[src/rtl/layer_4_window_scheduler_pkg.sv]
// Shared constants and state encoding for the layer-4 -> conv-5 window scheduler.
package layer_4_window_scheduler_pkg;

  localparam int IMG_W = 10;
  localparam int IMG_H = 10;
  localparam int K     = 3;
  localparam int CNT_W = 10;
  localparam int RC_W  = 4;

  localparam logic [CNT_W-1:0] PIX_TOTAL = CNT_W'(IMG_W * IMG_H);
  // Pixel count needed before window (0,0) can issue: its bottom-right pixel plus one.
  localparam logic [CNT_W-1:0] NEED_INIT = CNT_W'((K - 1) * IMG_W + (K - 1) + 1);
  localparam logic [CNT_W-1:0] ROW_WRAP_STEP = CNT_W'(K);
  localparam logic [RC_W-1:0]  LAST_ROW  = RC_W'(IMG_H - K);
  localparam logic [RC_W-1:0]  LAST_COL  = RC_W'(IMG_W - K);

  typedef enum logic [1:0] {
    ST_IDLE = 2'd0,
    ST_RUN  = 2'd1,
    ST_DONE = 2'd2
  } state_t;

endpackage

[src/rtl/layer_4_window_scheduler_if.sv]
// Window descriptor handshake between the scheduler (master) and conv-5 engine (slave).
interface layer_4_window_scheduler_if;
  import layer_4_window_scheduler_pkg::*;

  logic             win_valid;
  logic             eng_ready;
  logic [RC_W-1:0]  win_row;
  logic [RC_W-1:0]  win_col;
  logic [CNT_W-1:0] win_base;

  modport master (
    output win_valid, win_row, win_col, win_base,
    input  eng_ready
  );

  modport slave (
    input  win_valid, win_row, win_col, win_base,
    output eng_ready
  );

endinterface

[src/rtl/layer_4_window_scheduler.sv]
// Issues 3x3 conv windows over the layer-4 map as soon as the buffer holds their pixels.
//
// state | meaning
// IDLE  | waiting for conv_start; counters held at zero
// RUN   | counting incoming pixels, issuing windows in raster order
// DONE  | one cycle after the last window is accepted; pulses layer_done
module layer_4_window_scheduler
  import layer_4_window_scheduler_pkg::*;
(
  input  logic                      clk,
  input  logic                      rst,
  input  logic                      conv_start,
  input  logic                      pix_valid,
  layer_4_window_scheduler_if.master win,
  output logic                      busy,
  output logic                      layer_done,
  output logic                      pix_overrun
);

  state_t           state;
  state_t           state_nxt;
  logic [CNT_W-1:0] pix_cnt;
  logic [CNT_W-1:0] need;
  logic [CNT_W-1:0] base;
  logic [RC_W-1:0]  row;
  logic [RC_W-1:0]  col;
  logic             overrun;
  logic             win_ok;
  logic             accept;
  logic             last_win;
  logic             cnt_full;

  // need and base are running registers so the window ready test needs no multiplier.
  assign cnt_full = (pix_cnt == PIX_TOTAL);
  assign win_ok   = (state == ST_RUN) && (pix_cnt >= need);
  assign accept   = win_ok && win.eng_ready;
  assign last_win = (row == LAST_ROW) && (col == LAST_COL);

  // State register.
  always_ff @(posedge clk or negedge rst) begin
    if (!rst) state <= ST_IDLE;
    else      state <= state_nxt;
  end

  // Next-state decode; conv_start only counts in IDLE so a pass cannot be restarted.
  always_comb begin
    state_nxt = state;
    unique case (state)
      ST_IDLE: if (conv_start) state_nxt = ST_RUN;
      ST_RUN:  if (accept && last_win) state_nxt = ST_DONE;
      ST_DONE: state_nxt = ST_IDLE;
      default: state_nxt = ST_IDLE;
    endcase
  end

  // Outputs decode from registers only; descriptors read as zero outside RUN.
  always_comb begin
    busy          = 1'b0;
    layer_done    = 1'b0;
    win.win_valid = 1'b0;
    win.win_row   = '0;
    win.win_col   = '0;
    win.win_base  = '0;
    pix_overrun   = overrun;
    unique case (state)
      ST_RUN: begin
        busy          = 1'b1;
        win.win_valid = win_ok;
        win.win_row   = row;
        win.win_col   = col;
        win.win_base  = base;
      end
      ST_DONE: layer_done = 1'b1;
      default: ;
    endcase
  end

  // Pixel counter, window position tracking and sticky overrun flag.
  always_ff @(posedge clk or negedge rst) begin
    if (!rst) begin
      pix_cnt <= '0;
      need    <= NEED_INIT;
      base    <= '0;
      row     <= '0;
      col     <= '0;
      overrun <= 1'b0;
    end else begin
      unique case (state)
        ST_IDLE: begin
          pix_cnt <= '0;
          need    <= NEED_INIT;
          base    <= '0;
          row     <= '0;
          col     <= '0;
          if (conv_start) overrun <= 1'b0;
        end
        ST_RUN: begin
          if (pix_valid) begin
            if (cnt_full) overrun <= 1'b1;
            else          pix_cnt <= pix_cnt + CNT_W'(1);
          end
          // The final window stays on the outputs; the pass leaves RUN instead.
          if (accept && !last_win) begin
            if (col == LAST_COL) begin
              col  <= '0;
              row  <= row + RC_W'(1);
              base <= base + ROW_WRAP_STEP;
              need <= need + ROW_WRAP_STEP;
            end else begin
              col  <= col + RC_W'(1);
              base <= base + CNT_W'(1);
              need <= need + CNT_W'(1);
            end
          end
        end
        default: ;
      endcase
    end
  end

endmodule

[src/flat_wrapper.sv]
// flat-port wrapper written by rule: the top's interface ports become plain ports
module layer_4_window_scheduler_flat import layer_4_window_scheduler_pkg::*;
  (clk, rst, conv_start, pix_valid, busy, layer_done, pix_overrun, win_win_valid, win_win_row, win_win_col, win_win_base, win_eng_ready);
  layer_4_window_scheduler_if win_i ();
  input  logic clk;
  input  logic rst;
  input  logic conv_start;
  input  logic pix_valid;
  output logic busy;
  output logic layer_done;
  output logic pix_overrun;
  output wire logic [$bits(win_i.win_valid)-1:0] win_win_valid;
  output wire logic [$bits(win_i.win_row)-1:0] win_win_row;
  output wire logic [$bits(win_i.win_col)-1:0] win_win_col;
  output wire logic [$bits(win_i.win_base)-1:0] win_win_base;
  input wire logic [$bits(win_i.eng_ready)-1:0] win_eng_ready;
  assign win_win_valid = win_i.win_valid;
  assign win_win_row = win_i.win_row;
  assign win_win_col = win_i.win_col;
  assign win_win_base = win_i.win_base;
  assign win_i.eng_ready = win_eng_ready;
  layer_4_window_scheduler u_core (.clk(clk), .rst(rst), .conv_start(conv_start), .pix_valid(pix_valid), .win(win_i), .busy(busy), .layer_done(layer_done), .pix_overrun(pix_overrun));
endmodule
[config.mk]
export PLATFORM = ihp-sg13g2
export DESIGN_NAME = layer_4_window_scheduler_flat
export DESIGN_NICKNAME = d
export VERILOG_FILES = /design/src/rtl/layer_4_window_scheduler_pkg.sv /design/src/rtl/layer_4_window_scheduler_if.sv /design/src/rtl/layer_4_window_scheduler.sv /design/src/flat_wrapper.sv
export SDC_FILE = /design/constraint.sdc
export NUM_CORES = 1
export LEC_CHECK = 0
export BUFFER_PORTS_ARGS = -buffer_cell sg13g2_buf_2
export CAP_MARGIN = 20
export CELL_PAD_IN_SITES_DETAIL_PLACEMENT = 0
export CELL_PAD_IN_SITES_GLOBAL_PLACEMENT = 2
export CORE_ASPECT_RATIO = 2
export CORE_MARGIN = 18
export CORE_UTILIZATION = 42
export CTS_CLUSTER_DIAMETER = 60
export DETAILED_ROUTE_END_ITERATION = 16
export GPL_TIMING_DRIVEN = 0
export PLACE_DENSITY_LB_ADDON = 0.1
export SLEW_MARGIN = 10
export SYNTH_ARGS = -nofsm -noshare
export SYNTH_HDL_FRONTEND = slang
export SYNTH_SLANG_ARGS = --single-unit
[constraint.sdc]
create_clock -name clk -period 2.3 [get_ports clk]
set_input_delay 0.115 -clock clk [delete_from_list [all_inputs] [get_ports clk]]
set_output_delay 0.115 -clock clk [all_outputs]
set_load 0.01 [all_outputs]
After elaboration in Yosys (flattened, before gate mapping). Index checks and enable logic that the tools add are counted.

Flip-flop bits (word level): 41. Input bits: 5. Output and inout port bits: 22. Word-level logic and storage cells: 68.

Add/sub/neg operators: 7. Magnitude comparators: 1. Equal/unequal tests: 12. Mux-type cells: 28. Reduce and logical (&&, ||, !) cells: 13.

Operator list (number): 10-bit 2-to-1 mux (7); 10-bit one-hot mux with 2 select lines (3); 10-bit by 1-bit adder with 10-bit output (second input constant) (3); 4-bit 2-to-1 mux (6); 10-bit by 2-bit adder with 10-bit output (second input constant) (2); 4-bit one-hot mux with 2 select lines (2); 2-bit inequality test (second input constant) (6); 10-bit by 7-bit == test with 1-bit output (second input constant) (1); 10-bit greater-or-equal comparator (1); 4-bit by 1-bit adder with 4-bit output (second input constant) (2); 4-bit by 3-bit == test with 1-bit output (second input constant) (2); 1-bit 2-to-1 mux (6); 3-bit AND reduction (2); 1-bit logical AND (5); 2-bit 2-to-1 mux (2); 2-bit one-hot mux with 2 select lines (1); 2-bit AND reduction (2); 4-bit AND reduction (1); 2-bit by 1-bit == test with 1-bit output (second input constant) (1); 2-bit == test (second input constant) (1); 2-bit logical NOT (1); 2-bit by 1-bit inequality test with 1-bit output (second input constant) (1); 1-bit one-hot mux with 2 select lines (1); 2-bit nonzero test (1); 1-bit logical NOT (1).

Longest topological paths before layout. Gate-level depths: netlist of run 1.

Depth in word-level cells: 6. Depth in mapped cells: 11. Gate-level depth less buffers: 9.

Worst setup path before layout of run 1. Ideal clock, no wire load.

Path kind: register to register. Start point: register u_core.state[1]. End point: register u_core.base[3]. Setup time: 0.118 ns. Data arrival time: 1.280 ns. Data required time: 2.182 ns. Slack: 0.902 ns. Stages on the path, launching flop included: 11. Path buffers: 1. Clock period less this slack: 1.398 ns. Cells stage by stage: dfrbpq_1 > inv_2 > nand2_2 > inv_4 > nand3_1 > or4_1 > a21o_1 > and2_1 > buf_4 > or3_2 > mux2_1.

Cells in the longest elaborated chain, start to end: 6. Elaborated cells on any way between the ends: 9. Those cells by class: 2 x eq/ne; 1 x mux; 6 x reduce/logical.

RTL lines: from (decl) (line layer_4_window_scheduler.sv:20) `state_t state;`; from (signal assigned) (line layer_4_window_scheduler.sv:42) `else state <= state_nxt;`; 2-bit by 1-bit == test with 1-bit output (line layer_4_window_scheduler.sv:35, layer_4_window_scheduler.sv:88); 1-bit logical AND (line layer_4_window_scheduler.sv:35) `assign win_ok = (state == ST_RUN) && (pix_cnt >= need);`; 1-bit logical AND (line layer_4_window_scheduler.sv:36) `assign accept = win_ok && win.eng_ready;`; 1-bit logical AND (line layer_4_window_scheduler.sv:103) `if (accept && !last_win) begin`; 2-bit inequality test (no source line); 2-bit AND reduction (no source line); to (signal assigned) (line layer_4_window_scheduler.sv:107) `base <= base + ROW_WRAP_STEP;`; to (signal assigned) (line layer_4_window_scheduler.sv:111) `base <= base + CNT_W'(1);`; to (decl) (line layer_4_window_scheduler.sv:24) `logic [CNT_W-1:0] base;`.

Parallel ways exist; a longest one is shown, timed or not. A chain may end at the register's enable or synchronous reset.

Worst setup path in the final report of run 1.
Start point: register u_core.state[0]. End point: register u_core.row[2].

Cells in the longest elaborated chain, start to end: 6. Elaborated cells on any way between the ends: 10. Those cells by class: 3 x eq/ne; 1 x mux; 6 x reduce/logical.

RTL lines: 2-bit by 1-bit == test with 1-bit output (line layer_4_window_scheduler.sv:35, layer_4_window_scheduler.sv:88); 1-bit logical AND (line layer_4_window_scheduler.sv:35); 1-bit logical AND (line layer_4_window_scheduler.sv:36); 1-bit logical AND (line layer_4_window_scheduler.sv:103); 2-bit inequality test (no source line); 3-bit AND reduction (no source line); to (signal assigned) (line layer_4_window_scheduler.sv:106) `row <= row + RC_W'(1);`; to (decl) (line layer_4_window_scheduler.sv:25) `logic [RC_W-1:0] row;`.

Parallel ways exist; a longest one is shown, timed or not.

==> results.cfg, run 1 <==
[run_status]
status = finished, final reports clean

[critical_path]
path_max_fanout = 8
reg2reg_slack_ps = 200
r2r-start = u_core.state[0]
end_kind = flip-flop
start_kind = flip-flop
path_class = flip-flop to flip-flop
crit_end = u_core.row[2]
rr_endpoint = u_core.row[2]
cp.arrival_ps = 2150
rr_worst_depth = 15
cp-startpoint = u_core.state[0]
crit_required_ps = 2350

[cts]
cts_num_sinks = 41
clk_pin_slew_worst_paths_ps = 30
clock_latency_ps = 180
cts_root_buf = buf_8
clk_path_buf_depth = 2
cts_tree = done
cts_htree_levels = 3
cts_buffers = 9

[finish]
multiInputGateArea_mm2 = 0.00232
nets = 368
regArea_mm2 = 0.00201
design_area_mm2 = 0.00520
instances_no_fill = 368
syn_to_final_growth_pct = 13.6
drive_gt1_frac = 0.136
diodes = 0
nFillCells = 669

[hold_path]
hold_path_class = input pin to flip-flop

[die]
tap_cells = 0
coreArea_mm2 = 0.0105
rows = 38
initial_core_util = 0.434
die_h_um = 184
die_x_um = 110
die-area_mm2 = 0.0202
ios = 27

[drt]
totalWireLength_mm = 10.3
drt_iter0_drc = 210
num_vias = 2295
drc = 0
ant_nets = 0
post_drt_wl_per_cell_um = 28.1
viasPerCell = 6.24
drt_pass1_iterations = 4

[synth]
avgSynthCellArea_um2 = 14.9
ys_seq_area_frac = 0.439
ys_seq_elements = 41
syn_nets = 313
synthCells = 308
ys_types = 35
netlist_area_mm2 = 0.00458
yosysWarnings = 1

[timing]
rsz0062_at_grt = no
final.setup_skew_ps = 1.69
drv_fanout = 0
fmax_ghz = 0.476
fin_crit_sh = 0.914
tightest_slew_ps = 384
drv_slew = 0
period_needed_ps = 2100
hold_violations = 0
setup_viol = 0
tns_ps = 0
relSlewSlack = 0.847

[power_and_ir_drop]
netSwitchingFraction = 0.288
p_int_w = 0.00187
switchingPower_w = 0.000757
p_per_area_mw_per_mm2 = 506
power_frac_comb = 0.286
pwr-share-clk = 0.191
seqPwrFrac = 0.523
leakage_nw = 350
ir_drop_uv = 4240

[placed_design]
gp_congestion = 0.479
dp_hpwl_mm = 8.06
dp.cells = 352
placed_area_mm2 = 0.00494
port_buffers = 26

[global_routing]
grt_max_degree = 9
grt_antenna_before_repair = 0
grt_pass1_vias = 2220
track_usage = 0.0752
overflow = 0
grt_pass1_wl_mm = 15.9

[job]
cap_violations = 0
worst max-delay path, stage by stage (launching register included):
cell	delay [ps]
dfrbpq_1	190
buf_8	70
buf_2	130
nand2_2	100
inv_4	40
buf_2	120
nand3_1	110
or4_1	220
a21o_1	130
and2_1	100
buf_4	90
buf_1	160
buf_4	130
buf_1	170
o21ai_1	140
a22oi_1	80
cell usage after synthesis (all sizes together):
cell type | number | share of area
dfrbpq | 41 | 0.44
nor2 | 41 | 0.065
nand2 | 28 | 0.045
a21oi | 25 | 0.050
inv | 21 | 0.027
o21ai | 20 | 0.040
and2 | 17 | 0.034
nand3 | 13 | 0.026
buf | 11 | 0.028
mux2 | 10 | 0.040
nand2b | 10 | 0.020
nand4 | 8 | 0.019
xnor2 | 8 | 0.025
nor3 | 7 | 0.015
or2 | 7 | 0.014
a21o | 6 | 0.017
a22oi | 5 | 0.012
nor2b | 5 | 0.0099
nor4 | 5 | 0.017
or3 | 5 | 0.014
xor2 | 4 | 0.013
and3 | 3 | 0.0083
nand3b | 3 | 0.0083
or4 | 3 | 0.0095
a221oi | 1 | 0.0032
and4 | 1 | 0.0032
timing repair:
item,CTS,global route
hold endpoints to repair,0,0
resized for setup,0,2
endpoints found under the setup margin,0,8
setup buffers,0,0
hold buffers,0,0
placed cells by master, fill, tap and decap left out, drive strengths merged:
cell,instances
xor2,4
nand4,8
o21ai,20
a21o,6
and4,1
a22oi,5
nand3,13
nand3b,3
buf,64
or2,7
or3,5
a21oi,25
inv,28
and3,3
xnor2,8
dfrbpq,41
nor4,5
a221oi,1
nor2b,5
or4,3
nand2b,10
nand2,28
nor3,7
and2,17
nor2,41
mux2,10
through the flow:
stage / util / hold slack (ps) / total power, W / setup WS (ps)
3_3_place_gp: 0.456 / 269 / 0.00210 / 591
5_1_grt: 0.493 / 83.3 / 0.00278 / 5.73
6_report: 0.493 / 89.7 / 0.00263 / 198
2_1_floorplan: - / 194 / 0.00187 / 902
3_5_place_dp: 0.469 / 272 / 0.00213 / 30.0
4_1_cts: 0.492 / 82.2 / 0.00264 / 16.0
power groups by stage:
stage / clock network (W) / registers [W] / logic [W]
2_1_floorplan: 0 / 0.00133 / 0.000535
3_3_place_gp: 0 / 0.00138 / 0.000724
3_5_place_dp: 0 / 0.00138 / 0.000752
4_1_cts: 0.000509 / 0.00137 / 0.000757
5_1_grt: 0.000546 / 0.00140 / 0.000842
6_report: 0.000502 / 0.00137 / 0.000752
cell families after synthesis:
group,Yosys count,share of synthesized area
AND/OR/NAND/NOR,156,0.308
AO/OA/AOI/OAI,57,0.121
flip-flops,41,0.439
buffers and inverters,32,0.0543
XOR/XNOR,12,0.0381
multiplexers,10,0.0397
state kept, by name, indices dropped and copies added (netlist names):
| register | cells |
|---|---|
| u_core.base | 10 |
| u_core.col | 4 |
| u_core.need | 10 |
| u_core.pix_cnt | 10 |
| u_core.pix_overrun | 1 |
| u_core.row | 4 |
| u_core.state | 2 |
worst min path at each step:
stage	startpoint	end	slack (ps)	depth (start not counted)
2_1_floorplan	conv_start	u_core.pix_overrun	190	1
3_3_place_gp	conv_start	u_core.pix_overrun	270	2
3_5_place_dp	conv_start	u_core.pix_overrun	270	2
4_1_cts	conv_start	u_core.pix_overrun	80	2
5_1_grt	conv_start	u_core.pix_overrun	80	2
6_report	conv_start	u_core.pix_overrun	90	2
final cells by class:
class	count	share of cell area
plain buffers	11	0.0244
clock buffers	9	0.0409
clock inverters	7	0.00733
inverters	21	0.0234
multi-input cells	235	0.446
flip-flops and latches	41	0.387
repair buffers	44	0.0712
layer usage:
metal	track usage	vias up	routed length [um]
Metal3	0.0890	37	3530
Metal4	0	0	136
Metal2	0.232	1056	6670
Metal1	-	1202	-
Metal5	0	-	0
Note: power is estimated with default switching activity, not from simulation.
==> run 2, diff against run 1 <==
Settings changed: CORE_UTILIZATION 42 to 35.
Clock period 2.3 ns to 1.7 ns, I/O delays scaled along.
==> run 2 against run 1 <==
  * Cell count rose by 6.3%
  * Sequential share of layout area fell by 2.0 points
  * Maximum frequency rose by 32%
  * Total power rose by 39%
  * Via count rose by 3.4%
  * Non-clock buffer count rose by 23
  * Critical path type unchanged
  * Critical endpoint unchanged
==> results.cfg, run 2 (synthesis gave the netlist of run 1 again) <==
[run_status]
status = finished, final reports clean

[finish]
nFillCells = 832
largestRegisters = u_core.base: 10 flops, u_core.need: 10 flops, u_core.pix_cnt: 10 flops
mostFrequentLayoutCell = nor2_1
layout_common_cells = 40 x nor2_1, 38 x dfrbpq_1, 35 x buf_1
fin_util = 0.431
syn_to_final_growth_pct = 19.9
regArea_mm2 = 0.00201
drive_gt1_frac = 0.164
diodes = 0
instances_no_fill = 391
nets = 391
multiInputGateArea_mm2 = 0.00232

[timing]
tightest_slew_ps = 336
drv_slew = 0
fin_crit_sh = 0.934
period_needed_ps = 1590
final.setup_skew_ps = 2.38
fmax_ghz = 0.630
tns_ps = 0
setup_viol = 0
rsz0062_at_grt = no
relSlewSlack = 0.866
worst_slack_ps = 112
hold_violations = 0
drv_fanout = 0

[drt]
drt_pass1_iterations = 4
totalWireLength_mm = 11.3
viasPerCell = 6.07
num_vias = 2373
drc = 0
routed-wl-metal4_um = 259
metal2_length_mm = 7.12
wl_metal3_mm = 3.93
drt_iter0_drc = 146
ant_nets = 0
post_drt_wl_per_cell_um = 28.9

[placed_design]
dp.cells = 351
place_ws_ps = -594
port_buffers = 26
gp_congestion = 0.471
dp_hpwl_mm = 8.52

[critical_path]
cp_top_family = buffers and inverters
cpPeakStageDelay_ps = 180
path_max_fanout = 8
start_kind = flip-flop
cp.arrival_ps = 1640
slowest_stage = dfrbpq_1
path_cells = buf_8, buf_8, nand2_2, inv_4, buf_8, nand3_1, or4_1, a21o_1, and2_2, buf_16, buf_4, buf_8, o21ai_1, a22oi_1
critPathMostFrequentCell = buf_8
reg2reg_slack_ps = 110
path_class = flip-flop to flip-flop
cp.buffers_inverters = 7
end_kind = flip-flop
crit_required_ps = 1750

[global_routing]
metal3_usage = 0.0853
overflow = 0
use_metal2 = 0.209
grt_pass1_wl_mm = 17.0
grt_pass1_vias = 2344
metal4_usage = 0.00144
track_usage = 0.0698
busiest_layer = Metal2
grt_antenna_before_repair = 0
grt_max_degree = 9

[cts]
cts_root_buf = buf_8
clk_pin_slew_worst_paths_ps = 30
clock_latency_ps = 180
cts_buffers = 9
clk_path_buf_depth = 2
cts_htree_levels = 3
cts_num_sinks = 41
cts_tree = done

[die]
die_h_um = 198
initial_core_util = 0.360
ios = 27
coreArea_mm2 = 0.0127
rows = 42
die_x_um = 117
tap_cells = 0
die-area_mm2 = 0.0231

[power_and_ir_drop]
p_int_w = 0.00261
power_frac_comb = 0.305
leakage_nw = 471
ir_drop_uv = 5160
seqPwrFrac = 0.509
netSwitchingFraction = 0.286
switchingPower_w = 0.00105
pwr-share-clk = 0.186
p_per_area_mw_per_mm2 = 667

[hold_path]
hold_path_class = input pin to flip-flop

[job]
cap_violations = 0
-- run 2: cell count changes in the layout (fill, tap and decap cells not counted) --
cell      before  now
inv_2          1    0
and2_1        17   16
nor2_1        41   40
buf_1         21   35
buf_2         29   33
dfrbpq_1      41   38
buf_16         0    1
and2_2         0    1
dfrbpq_2       0    3
buf_8         10   14
nor2_2         0    1
inv_4          1    2
-- run 2: path summary, 6_finish.rpt --
kind	to	from	cells after the start
min in group asynchronous	u_core.state[1]	rst	2
worst max-delay path	u_core.row[2]	u_core.state[0]	14
worst max register to register	u_core.row[2]	u_core.state[0]	14
worst min register to register	u_core.pix_overrun	u_core.pix_overrun	2
max in group asynchronous	u_core.need[6]	rst	3
worst min-delay path	u_core.pix_overrun	conv_start	2
-- run 2: final cells by class --
| class | count | share of cell area |
|---|---|---|
| Multi-Input combinational cell | 235 | 0.423 |
| Sequential cell | 41 | 0.367 |
| Timing Repair Buffer | 68 | 0.119 |
| Clock buffer | 9 | 0.0387 |
| Inverter | 21 | 0.0228 |
| Buffer | 10 | 0.0225 |
| Clock inverter | 7 | 0.00694 |
-- run 2: per-layer routing --
metal | part of all wire | vias to the layer above
Metal5 | 0.00027 | -
Metal4 | 0.023 | 2
Metal3 | 0.35 | 47
Metal2 | 0.63 | 1077
Metal1 | - | 1247
-- run 2: power by group through the flow --
stage                     registers, W  clock network [W]  logic (W)
after floorplan                0.00180                  0   0.000724
after global placement         0.00187                  0   0.000991
after detailed placement       0.00188                  0    0.00103
after CTS                      0.00187           0.000691    0.00107
after global routing           0.00190           0.000729    0.00124
final                          0.00186           0.000680    0.00112
-- run 2: stage by stage --
stage	total power [W]	instance area [um2]	hold slack [ps]
6_report	0.00366	5490	56.8
3_5_place_dp	0.00291	4940	239
4_1_cts	0.00363	5380	46.0
2_1_floorplan	0.00253	4580	164
5_1_grt	0.00387	5490	40.9
3_3_place_gp	0.00287	4810	238
-- run 2: timing repair --
item,CTS,global route
gates resized for setup,22,7
setup buffers,15,12
endpoints found under the setup margin,35,24
pin swaps,6,5
hold buffers,0,0
cloned,0,0
endpoints found under the hold margin,0,0
-- run 2: worst reg2reg max path: stages (launching register included) --
cell and delay [ps]:
dfrbpq_1 180, buf_8 80, buf_8 80, nand2_2 60, inv_4 30, buf_8 80
nand3_1 90, or4_1 180, a21o_1 130, and2_2 120, buf_16 90, buf_4 80
buf_8 90, o21ai_1 100, a22oi_1 80
